===== config.mk =====
export PLATFORM = asap7
export DESIGN_NAME = request_unit
export DESIGN_NICKNAME = d
export VERILOG_FILES = /design/src/rtl/cpu_types_pkg.sv /design/src/rtl/wait_timer.sv /design/src/rtl/request_unit.sv
export SDC_FILE = /design/constraint.sdc
export NUM_CORES = 1
export LEC_CHECK = 0
export BUFFER_PORTS_ARGS = -buffer_cell BUFx2_ASAP7_75t_R
export CORE_ASPECT_RATIO = 1.1
export CORE_MARGIN = 0.75
export CORE_UTILIZATION = 40
export CORNER = TC
export DETAILED_ROUTE_END_ITERATION = 8
export MAX_ROUTING_LAYER = M5
export RECOVER_POWER = 100
export SETUP_SLACK_MARGIN = 20.0
export SLEW_MARGIN = 15
export SYNTH_ARGS = -nofsm -noshare
export SYNTH_HDL_FRONTEND = slang
export SYNTH_SLANG_ARGS = --single-unit

===== constraint.sdc =====
# times in ps, capacitances in fF
create_clock -name CLK -period 770 [get_ports CLK]
set_input_delay 38.5 -clock CLK [delete_from_list [all_inputs] [get_ports CLK]]
set_output_delay 38.5 -clock CLK [all_outputs]
set_load 1 [all_outputs]

===== src/rtl/cpu_types_pkg.sv =====
// Shared CPU datapath types.
//   reqstate_t : request sequencer state (FETCH, DATA, HALTED). The fetch and
//                pipeline logic reuse this type.
//   wait_w()   : width of a miss counter able to hold TIMEOUT, never below 1.
package cpu_types_pkg;

  typedef enum logic [1:0] {
    FETCH  = 2'd0,
    DATA   = 2'd1,
    HALTED = 2'd2
  } reqstate_t;

  function automatic int unsigned wait_w(input int unsigned t);
    return (t < 1) ? 1 : $clog2(t + 1);
  endfunction

endpackage


===== src/rtl/wait_timer.sv =====
// Saturating miss counter.
//   clk     : clock, rising edge
//   rst     : synchronous active-high reset
//   clr     : zero the count (takes priority over en)
//   en      : count one more missed cycle
//   expired : count has reached TIMEOUT-1; a further miss is the TIMEOUT-th
//             miss in a row. Never asserted when TIMEOUT == 0.
module wait_timer
  import cpu_types_pkg::*;
#(
  parameter int unsigned TIMEOUT = 1024,
  parameter int unsigned W       = wait_w(TIMEOUT)
) (
  input  logic clk,
  input  logic rst,
  input  logic clr,
  input  logic en,
  output logic expired
);

  localparam logic [W-1:0] LAST = (TIMEOUT == 0) ? '0 : W'(TIMEOUT - 1);

  logic [W-1:0] cnt_q, cnt_d;

  always_comb begin
    cnt_d = cnt_q;
    if (clr)
      cnt_d = '0;
    else if (en && (cnt_q != '1))
      cnt_d = cnt_q + 1'b1;
  end

  always_ff @(posedge clk) begin
    if (rst) cnt_q <= '0;
    else     cnt_q <= cnt_d;
  end

  assign expired = (TIMEOUT != 0) && (cnt_q == LAST);

endmodule


===== src/rtl/request_unit.sv =====
// Memory-request sequencer for the single-cycle datapath.
// Turns decoded memRead/memWrite/halt into imem/dmem enables and a PC-commit
// pulse, latches halt, counts retired instructions and traps on a memory hit
// that never returns.
//   CLK, RST            : clock / synchronous active-high reset
//   ihit, dhit          : instruction / data access complete this cycle
//   memRead, memWrite   : current instruction is a load / store
//   halt                : current instruction is HALT
//   imemREN             : instruction fetch request
//   dmemREN, dmemWEN    : data read / write request
//   pcEn                : one-cycle commit pulse for PC and register file
//   halted, memTimeout  : sticky stop flag / stop was caused by a timeout
//   instrCount          : retired-instruction count, wraps
module request_unit
  import cpu_types_pkg::*;
#(
  parameter int unsigned TIMEOUT = 1024,
  parameter int unsigned CNT_W   = 32
) (
  input  logic             CLK,
  input  logic             RST,
  input  logic             ihit,
  input  logic             dhit,
  input  logic             memRead,
  input  logic             memWrite,
  input  logic             halt,
  output logic             imemREN,
  output logic             dmemREN,
  output logic             dmemWEN,
  output logic             pcEn,
  output logic             halted,
  output logic             memTimeout,
  output logic [CNT_W-1:0] instrCount
);

  reqstate_t        state_q, state_d;
  logic             rd_lat_q, rd_lat_d;
  logic             wr_lat_q, wr_lat_d;
  logic             timeout_q, timeout_d;
  logic [CNT_W-1:0] cnt_q, cnt_d;

  logic imem_ren, dmem_ren, dmem_wen, pc_en;
  logic hit, miss, expired;

  // Only the hit relevant to the current state matters; ihit in DATA is ignored.
  assign hit  = ((state_q == FETCH) && ihit) || ((state_q == DATA) && dhit);
  assign miss = ((state_q == FETCH) && !ihit) || ((state_q == DATA) && !dhit);

  wait_timer #(.TIMEOUT(TIMEOUT)) u_wait_timer (
    .clk     (CLK),
    .rst     (RST),
    .clr     (hit || (state_d != state_q)),
    .en      (miss),
    .expired (expired)
  );

  always_comb begin
    state_d   = state_q;
    rd_lat_d  = rd_lat_q;
    wr_lat_d  = wr_lat_q;
    timeout_d = timeout_q;
    cnt_d     = cnt_q;
    imem_ren  = 1'b0;
    dmem_ren  = 1'b0;
    dmem_wen  = 1'b0;
    pc_en     = 1'b0;
    unique case (state_q)
      FETCH: begin
        imem_ren = 1'b1;
        if (ihit) begin
          if (halt) begin
            // halt beats any memory op and is not counted as retired
            state_d = HALTED;
          end else if (memRead || memWrite) begin
            // illegal read+write decode degrades to a plain store
            rd_lat_d = memRead && !memWrite;
            wr_lat_d = memWrite;
            state_d  = DATA;
          end else begin
            pc_en = 1'b1;
            cnt_d = cnt_q + 1'b1;
          end
        end else if (expired) begin
          timeout_d = 1'b1;
          state_d   = HALTED;
        end
      end
      DATA: begin
        dmem_ren = rd_lat_q;
        dmem_wen = wr_lat_q;
        if (dhit) begin
          pc_en    = 1'b1;
          cnt_d    = cnt_q + 1'b1;
          rd_lat_d = 1'b0;
          wr_lat_d = 1'b0;
          state_d  = FETCH;
        end else if (expired) begin
          timeout_d = 1'b1;
          state_d   = HALTED;
        end
      end
      HALTED: ;
      default: state_d = FETCH;
    endcase
  end

  always_ff @(posedge CLK) begin
    if (RST) begin
      state_q   <= FETCH;
      rd_lat_q  <= 1'b0;
      wr_lat_q  <= 1'b0;
      timeout_q <= 1'b0;
      cnt_q     <= '0;
    end else begin
      state_q   <= state_d;
      rd_lat_q  <= rd_lat_d;
      wr_lat_q  <= wr_lat_d;
      timeout_q <= timeout_d;
      cnt_q     <= cnt_d;
    end
  end

  // Everything is held quiet while reset is asserted, so an in-flight request
  // is dropped immediately.
  assign imemREN    = imem_ren && !RST;
  assign dmemREN    = dmem_ren && !RST;
  assign dmemWEN    = dmem_wen && !RST;
  assign pcEn       = pc_en && !RST;
  assign halted     = (state_q == HALTED) && !RST;
  assign memTimeout = timeout_q && !RST;
  assign instrCount = RST ? '0 : cnt_q;

endmodule


==> summary.txt, run 1 <==
Run status
  • Status: completed

Yosys
  • Ys flop type: DFFHQNx1
  • Mapped Cells: 317
  • Avg Synthesized Cell Area: 0.126 µm²
  • Top-count cell post-synth: NOR2x1
  • Synth async-reset ratio: 0
  • Syn Nets: 324
  • Post-synthesis cell type count: 34
  • Largest cells by area after synthesis: DFFHQNx1 (35%), NOR2x1 (11%), OR3x1 (5.3%), OAI21x1 (4.7%), AND3x1 (4.6%)
  • Sequential share of the synthesized area: 0.351
  • Leading area contributor after synthesis: DFFHQNx1
  • Yosys synthesis warning count: 1
  • Top cells by count, synth: NOR2x1 (49), DFFHQNx1 (48), INVx1 (25), OR3x1 (24), AND3x1 (21)
  • Mapped Area: 39.9 µm²
  • #FFs+latches synth: 48
  • Yosys top cell area share: 0.351

Setup path
  • Critical Path End Type: primary output
  • Crit Path Class: in -> out
  • CP dominant cell by count: BUFx2
  • Slowest-stage cell, CP: INVx1
  • Worst r2r path cells: 5
  • Critical path buffers and inverters: 4
  • Worst-path cell chain: BUFx2 > BUFx2 > INVx1 > AND3x1 > BUFx2
  • CP Launch Type: primary input
  • Worst Path Max Fanout: 49
  • Critical path arrival: 403 ps
  • R2R Setup Slk: 363 ps
  • R2R Path End: cnt_q[27]
  • Largest stage delay on the critical path: 153 ps
  • Delay-heaviest family, CP: buffers and inverters
  • Reg-to-reg critical path startpoint: state_q[0]
  • Worst path required time: 732 ps

Worst hold path
  • Hold Path Cell Cnt: 4
  • Hold Crit Start: memWrite
  • Worst hold path class: in -> reg
  • Hold worst-path end: rd_lat_q

Final layout
  • Core Util, Final: 0.455
  • Share of post-route cells with drive strength above 1: 0.311
  • Layout Nets: 357
  • Layout overhead on the synthesized area: 11.3%
  • Antenna Cells: 0
  • Fill cells: 530

Timing
  • TNS Setup: 0 ps
  • Final hold violation count: 0
  • RSZ-0062 raised after global routing: false
  • Count of final setup violators: 0
  • Worst-margin pin slew: 270 ps
  • Final worst-path cycle share: 0.574
  • Fmax: 2.26 GHz
  • Clock Skews: 6.51 ps
  • Min cycle time layout: 442 ps
  • Slew Limit Fails: 0
  • Relative slew slack: 0.157

Power and ir drop
  • VDD IR max: 0.736 mV
  • Combinational share of power: 0.086
  • Leakage: 39.1 nW
  • Psw: 30.5 µW
  • Sw Share: 0.255
  • Clock power frac: 0.289
  • Pwr Density: 2690 nW/µm²
  • Sequential Power Share: 0.625
  • Internal Pwr Total: 88.9 µW

Detailed routing
  • M3 WL: 308 µm
  • Via count: 2758
  • WL M4: 44 µm
  • DR WL/cell: 1.54 µm
  • Via-to-Cell Ratio: 6.46
  • 1st-iter DRT viols: 87
  • Post-route antenna net violation count: 0
  • DRC errors left: 0
  • Final wirelength: 658 µm
  • Pre-antenna DRT Iters: 3
  • Wire length on M2: 284 µm

Clock tree
  • CTS clk-pin slew, worst paths: 42 ps
  • Root Buffer: BUFx2
  • H-tree depth: 2
  • Postcts setup bufs: 0
  • Clock Latency Late Sink: 58 ps
  • Num CTS Buffers: 5
  • Clock sink count: 48
  • Post_cts resized: 0
  • CTS max path bufs: 2
  • Hold_buf cts: 0
  • CTS tree: built

GRT
  • First-pass GRT wire length: 1.12 mm
  • Global route overflow: 0
  • Number of global-route vias before repair: 2573
  • Largest net degree at the start of global routing: 50
  • Gr usage total: 0.0819

Floorplanning
  • Core Area: 97.5 µm²
  • Die X-Extent: 11.0 µm
  • Top-Level Pins: 45
  • Die height: 12.0 µm
  • Starting Density: 0.409
  • Row cnt: 38
  • Area of the die: 132 µm²

Place
  • Dpl hpwl: 476 µm
  • Placer congestion estimate: 0.571
  • PortBufs: 44

Job
  • Max-cap violations: 0
==> per-layer routing <==
| metal | part of all wire | track usage | vias up |
|---|---|---|---|
| M6 | 0 | - | 0 |
| M2 | 0.43 | 0.145 | 1465 |
| M3 | 0.47 | 0.120 | 108 |
| M4 | 0.067 | 0.0234 | 28 |
| M5 | 0.030 | 0.0203 | 0 |
| M1 | - | - | 1157 |
| M7 | 0 | - | - |
==> worst register-to-register path: stages (launching register included) <==
cell	delay (ps)
DFFHQNx1	87
NAND2x1	46
OA22x2	48
OR3x1	115
OA31x2	78
OA21x2	22
==> worst max-delay path by stage <==
stage	from	end	slack, ps	depth (start not counted)
2_1_floorplan	cnt_q[10]	cnt_q[25]	450	7
3_3_place_gp	RST	u_wait_timer.cnt_q[7]	367	5
3_5_place_dp	RST	u_wait_timer.cnt_q[7]	363	5
4_1_cts	state_q[0]	cnt_q[28]	366	5
5_1_grt	RST	halted	308	5
6_report	RST	halted	328	5
==> stage by stage <==
| step | worst slack (ps) | cell area (µm²) | hold slack (ps) | power (mW) | cells |
|---|---|---|---|---|---|
| 2_1_floorplan | 450 | 39.9 | 54.1 | 0.0874 | 317 |
| 3_3_place_gp | 367 | 43.8 | 55.4 | 0.0885 | 419 |
| 3_5_place_dp | 363 | 43.8 | 56.0 | 0.0885 | 419 |
| 4_1_cts | 366 | 44.4 | 18.5 | 0.121 | 427 |
| 5_1_grt | 308 | 44.4 | 18.2 | 0.123 | 427 |
| 6_report | 328 | 44.4 | 21.0 | 0.119 | 427 |
==> cell type report <==
| cell class | instances | area (µm²) | share of cell area |
|---|---|---|---|
| repair buffers | 45 | 3.28 | 0.0739 |
| flip-flops and latches | 48 | 14.0 | 0.315 |
| clock buffers | 8 | 0.627 | 0.0141 |
| well taps | 76 | 2.22 | 0.0499 |
| multi-input cells | 225 | 23.2 | 0.522 |
| inverters | 25 | 1.09 | 0.0246 |
==> kinds of logic (layout without fill, tap and decap cells) <==
group                  Yosys count  after routing  synth area share
AND/OR/NAND/NOR                164            164             0.381
AO/OA/AOI/OAI                   50             50             0.156
flip-flops                      48             48             0.351
buffers and inverters           44             78            0.0676
XOR/XNOR                        11             11            0.0442
==> flip-flops by register name (all words and copies together) (netlist names) <==
register,flops
cnt_q,32
rd_lat_q,1
u_wait_timer.cnt_q,11
wr_lat_q,1
state_q,2
timeout_q,1
==> cells in the final DEF, fill, tap and decap left out, drive strengths merged, types with 4 or more instances in the layout <==
cell type / synthesis / layout
OR3: 24 / 24
OR2: 8 / 8
NOR2: 49 / 49
NAND2: 17 / 17
AND3: 22 / 22
OR4: 19 / 19
XNOR2: 10 / 10
OA21: 11 / 11
BUF: 19 / 53
INV: 25 / 25
AND2: 9 / 9
OAI21: 16 / 16
DFFHQN: 48 / 48
AO21: 4 / 4
OR5: 4 / 4
AND4: 8 / 8
OA211: 8 / 8
==> power groups by stage <==
| stage | combinational (mW) | clock [mW] | sequential (mW) |
|---|---|---|---|
| floorplan | 0.00956 | 0 | 0.0778 |
| global placement | 0.0104 | 0 | 0.0781 |
| detailed placement | 0.0104 | 0 | 0.0781 |
| CTS | 0.0105 | 0.0356 | 0.0747 |
| global route | 0.0109 | 0.0375 | 0.0747 |
| finish | 0.0103 | 0.0345 | 0.0747 |
Note: power is estimated with default switching activity, not from simulation.
==> run 2: changes to the inputs <==
==> constraint.sdc (replaced) <==
# times in ps, capacitances in fF
create_clock -name CLK -period 440 [get_ports CLK]
set_input_delay 22 -clock CLK [delete_from_list [all_inputs] [get_ports CLK]]
set_output_delay 22 -clock CLK [all_outputs]
set_load 1 [all_outputs]
==> summary.txt, run 2 (synthesized netlist as in run 1, its figures left out) <==
Timing
  • Worst-margin pin slew: 212 ps
  • Final hold violation count: 0
  • Slew Limit Fails: 0
  • WHS: 5.77 ps
  • Count of final setup violators: 0
  • Clock Skews: 5.85 ps
  • RSZ-0062 raised after global routing: false
  • Final worst-path cycle share: 0.832
  • Worst setup margin: 73.8 ps
  • TNS Setup: 0 ps
  • Min cycle time layout: 366 ps
  • Fmax: 2.73 GHz
  • Relative slew slack: 0.338

Worst hold path
  • Worst hold path class: in -> reg

GRT
  • First-pass GRT wire length: 1.16 mm
  • Number of global-route vias before repair: 2623
  • Gr usage total: 0.0844
  • Largest net degree at the start of global routing: 38
  • Global route overflow: 0

Clock tree
  • CTS clk-pin slew, worst paths: 42 ps
  • Post_cts resized: 0
  • Clock Latency Late Sink: 57 ps
  • CTS max path bufs: 2
  • Postcts setup bufs: 0
  • Clock sink count: 48
  • Root Buffer: BUFx2
  • H-tree depth: 2
  • Hold_buf cts: 0
  • Num CTS Buffers: 5
  • CTS tree: built

Floorplanning
  • Area of the die: 132 µm²
  • Core Area: 97.5 µm²
  • Top-Level Pins: 45
  • Die height: 12.0 µm
  • Row cnt: 38
  • Starting Density: 0.409
  • Die X-Extent: 11.0 µm

Setup path
  • Largest stage delay on the critical path: 89 ps
  • Worst path required time: 487 ps
  • Delay-heaviest family, CP: compound AO/OA/AOI/OAI gates
  • Critical path buffers and inverters: 1
  • Critical path arrival: 413 ps
  • Crit Path Class: reg -> reg
  • Slowest-stage cell, CP: DFFHQNx1
  • Critical Path End Type: flop
  • CP Launch Type: flop
  • Worst Path Max Fanout: 25
  • Worst-path cell chain: NAND2x1 > OA22x2 > OR3x1 > BUFx2 > OA31x2 > OA21x2

Power and ir drop
  • Tot Pwr: 210 µW
  • VDD IR max: 1.25 mV
  • Pwr Density: 4700 nW/µm²
  • Leakage: 39.4 nW

Final layout
  • Post-route cell area: 44.6 µm²
  • Layout Nets: 359
  • Most common cell after layout, fill and taps aside: BUFx2
  • Largest regs: cnt_q: 32 flops, u_wait_timer.cnt_q: 11 flops, state_q: 2 flops
  • Antenna Cells: 0
  • Core Util, Final: 0.457
  • Layout overhead on the synthesized area: 11.7%
  • Most frequent cells in the layout: BUFx2 (53), NOR2x1 (49), DFFHQNx1 (48), INVx1 (25), OR3x1 (24)
  • Top reg by flops: cnt_q
  • Finished Layout Cells: 429
  • Fill cells: 520
  • Share of post-route cells with drive strength above 1: 0.314
  • Max FFs per register: 32

Run status
  • Status: completed

Detailed routing
  • Pre-antenna DRT Iters: 3
  • Final wirelength: 692 µm
  • DR WL/cell: 1.61 µm
  • Via-to-Cell Ratio: 6.52
  • Post-route antenna net violation count: 0
  • 1st-iter DRT viols: 75
  • DRC errors left: 0
  • Via count: 2796

Place
  • Placed cell count: 421
  • Worst slack, placed: 85.5 ps
  • Placer congestion estimate: 0.575
  • PortBufs: 44
  • Dpl hpwl: 492 µm
  • Placed Area: 44.0 µm²

Job
  • Max-cap violations: 0
run 2: cell types whose count changed in the layout (fill, tap and decap cells not counted):
cell and delta:
BUFx2 +1, BUFx3 +1
run 2: path summary, 6_finish.rpt:
check,slack [ps],depth (start not counted),to,startpoint
setup / recovery,74,6,cnt_q[27],state_q[0]
hold reg to reg,54,1,timeout_q,timeout_q
hold / removal,6,3,cnt_q[25],RST
setup reg to reg,74,6,cnt_q[27],state_q[0]
run 2: final cells by class:
cell class                 count  area [µm²]  share of cell area
clock buffer                   8       0.627              0.0141
inverter                      25        1.09              0.0245
sequential                    48        14.0               0.314
multi-input combinational    225        23.2               0.520
tap                           76        2.22              0.0497
timing repair buffer          47        3.44              0.0772
run 2: worst min-delay path: stages:
cell and delay [ps]:
BUFx2 30, OR4x1 23, NAND2x1 7
run 2: power by group:
part	internal (mW)	switching, mW
clock	0.0202	0.0404
combinational	0.00642	0.0120
sequential	0.129	0.00144
run 2: layer usage:
layer / wire [µm] / GRT usage
M6: 0 / -
M4: 45 / 0.0228
M5: 21 / 0.0209
M3: 321 / 0.122
M2: 304 / 0.152
M7: 0 / -
==> run 3: changes to the inputs <==
--- a/config.mk
+++ b/config.mk
@@ -5,6 +5,7 @@
 export SDC_FILE = /design/constraint.sdc
 export NUM_CORES = 1
 export LEC_CHECK = 0
+export ABC_AREA = 1
 export BUFFER_PORTS_ARGS = -buffer_cell BUFx2_ASAP7_75t_R
 export CORE_ASPECT_RATIO = 1.1
 export CORE_MARGIN = 0.75
==> constraint.sdc (replaced) <==
# times in ps, capacitances in fF
create_clock -name CLK -period 310 [get_ports CLK]
set_input_delay 15.5 -clock CLK [delete_from_list [all_inputs] [get_ports CLK]]
set_output_delay 15.5 -clock CLK [all_outputs]
set_load 1 [all_outputs]
==> summary.txt, run 3 <==
Run status
  • Status: completed

GRT
  • Largest net degree at the start of global routing: 25
  • Number of global-route vias before repair: 3432
  • First-pass GRT wire length: 1.53 mm
  • Gr usage total: 0.0937
  • Global route overflow: 0

Timing
  • Final hold violation count: 0
  • Clock Skews: 4.28 ps
  • Min cycle time layout: 291 ps
  • Worst setup margin: 19.2 ps
  • Count of final setup violators: 0
  • WHS: 1.62 ps
  • Final worst-path cycle share: 0.938
  • RSZ-0062 raised after global routing: true
  • Fmax: 3.44 GHz
  • Worst-margin pin slew: 146 ps
  • Relative slew slack: 0.542
  • TNS Setup: 0 ps
  • Slew Limit Fails: 0

Setup path
  • Worst Path Max Fanout: 4
  • Crit Path Class: reg -> out
  • Worst path required time: 295 ps
  • Critical path arrival: 275 ps
  • Critical Path End Type: primary output
  • CP Launch Type: flop

Yosys
  • XOR/XNOR Fraction of Synth Area: 0.0446
  • Leading area contributor after synthesis: DFFHQNx1
  • Avg Synthesized Cell Area: 0.118 µm²
  • Ys flop type: DFFHQNx1
  • Sequential share of the synthesized area: 0.278
  • Synth async-reset ratio: 0
  • Compound-Gate Fraction of Synth Area: 0.167
  • Simple-gate area share of the yosys netlist: 0.425
  • Largest cells by area after synthesis: DFFHQNx1 (28%), NOR2x1 (14%), NAND2x1 (8.5%), AOI21x1 (6.0%), OAI21x1 (4.4%)
  • Yosys top cell area share: 0.278
  • Post-synthesis cell type count: 34
  • Top cells by count, synth: NOR2x1 (79), NAND2x1 (49), DFFHQNx1 (48), INVx1 (47), AOI21x1 (26)
  • Syn Nets: 432
  • #FFs+latches synth: 48
  • Post-synthesis adder-cell area fraction: 0
  • Top-count cell post-synth: NOR2x1
  • Largest family of logic cells by synthesized area: simple AND/OR/NAND/NOR gates
  • Mapped Cells: 425
  • Yosys synthesis warning count: 1
  • Mapped Area: 50.3 µm²

Final layout
  • Layout Nets: 513
  • Antenna Cells: 0
  • Largest regs: cnt_q: 32 flops, u_wait_timer.cnt_q: 11 flops, state_q: 2 flops
  • Layout overhead on the synthesized area: 19.1%
  • Fill cells: 662
  • Most common cell after layout, fill and taps aside: NOR2x1
  • Top reg by flops: cnt_q
  • Finished Layout Cells: 593
  • Post-route cell area: 59.9 µm²
  • Most frequent cells in the layout: NOR2x1 (79), BUFx2 (71), NAND2x1 (48), DFFHQNx1 (47), INVx1 (46)
  • Max FFs per register: 32
  • Core Util, Final: 0.485
  • Share of post-route cells with drive strength above 1: 0.335

Clock tree
  • CTS tree: built
  • CTS clk-pin slew, worst paths: 29 ps
  • Num CTS Buffers: 5
  • H-tree depth: 2
  • Clock sink count: 48
  • Clock Latency Late Sink: 59 ps
  • CTS max path bufs: 2
  • Root Buffer: BUFx4

Place
  • Dpl hpwl: 727 µm
  • Placer congestion estimate: 0.584
  • Worst slack, placed: 13.6 ps
  • Placed Area: 56.9 µm²
  • Placed cell count: 564
  • PortBufs: 44

Detailed routing
  • Post-route antenna net violation count: 0
  • Final wirelength: 945 µm
  • Via count: 3556
  • Pre-antenna DRT Iters: 4
  • 1st-iter DRT viols: 40
  • DR WL/cell: 1.59 µm
  • Via-to-Cell Ratio: 6.00
  • DRC errors left: 0

Power and ir drop
  • Tot Pwr: 373 µW
  • VDD IR max: 2.86 mV
  • Pwr Density: 6230 nW/µm²
  • Leakage: 56.0 nW

Floorplanning
  • Row cnt: 43
  • Die X-Extent: 12.2 µm
  • Top-Level Pins: 45
  • Core Area: 124 µm²
  • Area of the die: 162 µm²
  • Starting Density: 0.407
  • Die height: 13.3 µm

Job
  • Max-cap violations: 0

Worst hold path
  • Worst hold path class: in -> reg
==> run 3: cell types whose count changed after synthesis, moves of 9 or more <==
cell,before,now
AND2x2,9,21
XOR2x2,1,13
NOR2x1,49,79
OR4x1,18,3
INVx1,25,47
AOI21x1,3,26
NAND2x1,17,49
XNOR2x2,10,1
OR3x1,24,12
==> run 3: cells by family (layout without fill, tap and decap cells) <==
logic type,Yosys count,count (layout)
buf+inv,73,155
flops,48,48
simple gates,219,219
compound gates,71,71
xor+xnor,14,14
==> run 3: timing repair <==
action	4_1_cts	5_1_grt
setup buffers	9	8
cloned	0	1
pin swaps	4	7
endpoints found under the setup margin	10	31
resized for setup	6	20
hold buffers	3	0
hold endpoints to repair	4	0
==> run 3: path summary, 6_finish.rpt <==
check                              start                      to  slack, ps  cells after the start
setup / recovery              state_q[1]                    pcEn         19                      8
hold / removal                   memRead                rd_lat_q          2                      3
setup reg to reg              state_q[1]               cnt_q[23]         19                     10
hold reg to reg   u_wait_timer.cnt_q[10]  u_wait_timer.cnt_q[10]         62                      1
==> run 3: cell type report <==
| cell class | instances | area [µm²] | share of cell area |
|---|---|---|---|
| multi-input combinational | 304 | 32.2 | 0.537 |
| sequential | 48 | 14.0 | 0.234 |
| timing repair buffer | 96 | 7.73 | 0.129 |
| tap | 86 | 2.51 | 0.0419 |
| inverter | 51 | 2.35 | 0.0392 |
| clock buffer | 8 | 1.14 | 0.0190 |
==> run 3: power by group <==
part	internal (mW)	switching, mW
sequential	0.185	0.00215
combinational	0.0205	0.0309
clock	0.0704	0.0644
total	0.276	0.0974
==> run 3: layer usage <==
layer	track usage	vias up	routed length, µm
M3	0.154	114	481
M4	0.0195	23	52
M2	0.158	1907	393
M6	-	0	0
M7	-	-	0
M1	-	1512	-
M5	0.0166	0	18
==> run 3: worst max-delay path: stages (launching register included) <==
cell and delay, ps:
DFFHQNx1 68, INVx2 22, NOR2x2 17, NAND2x2 14
NAND3x2 15, NOR2x1 21, BUFx6f 22, AND2x4 18
BUFx6f 17
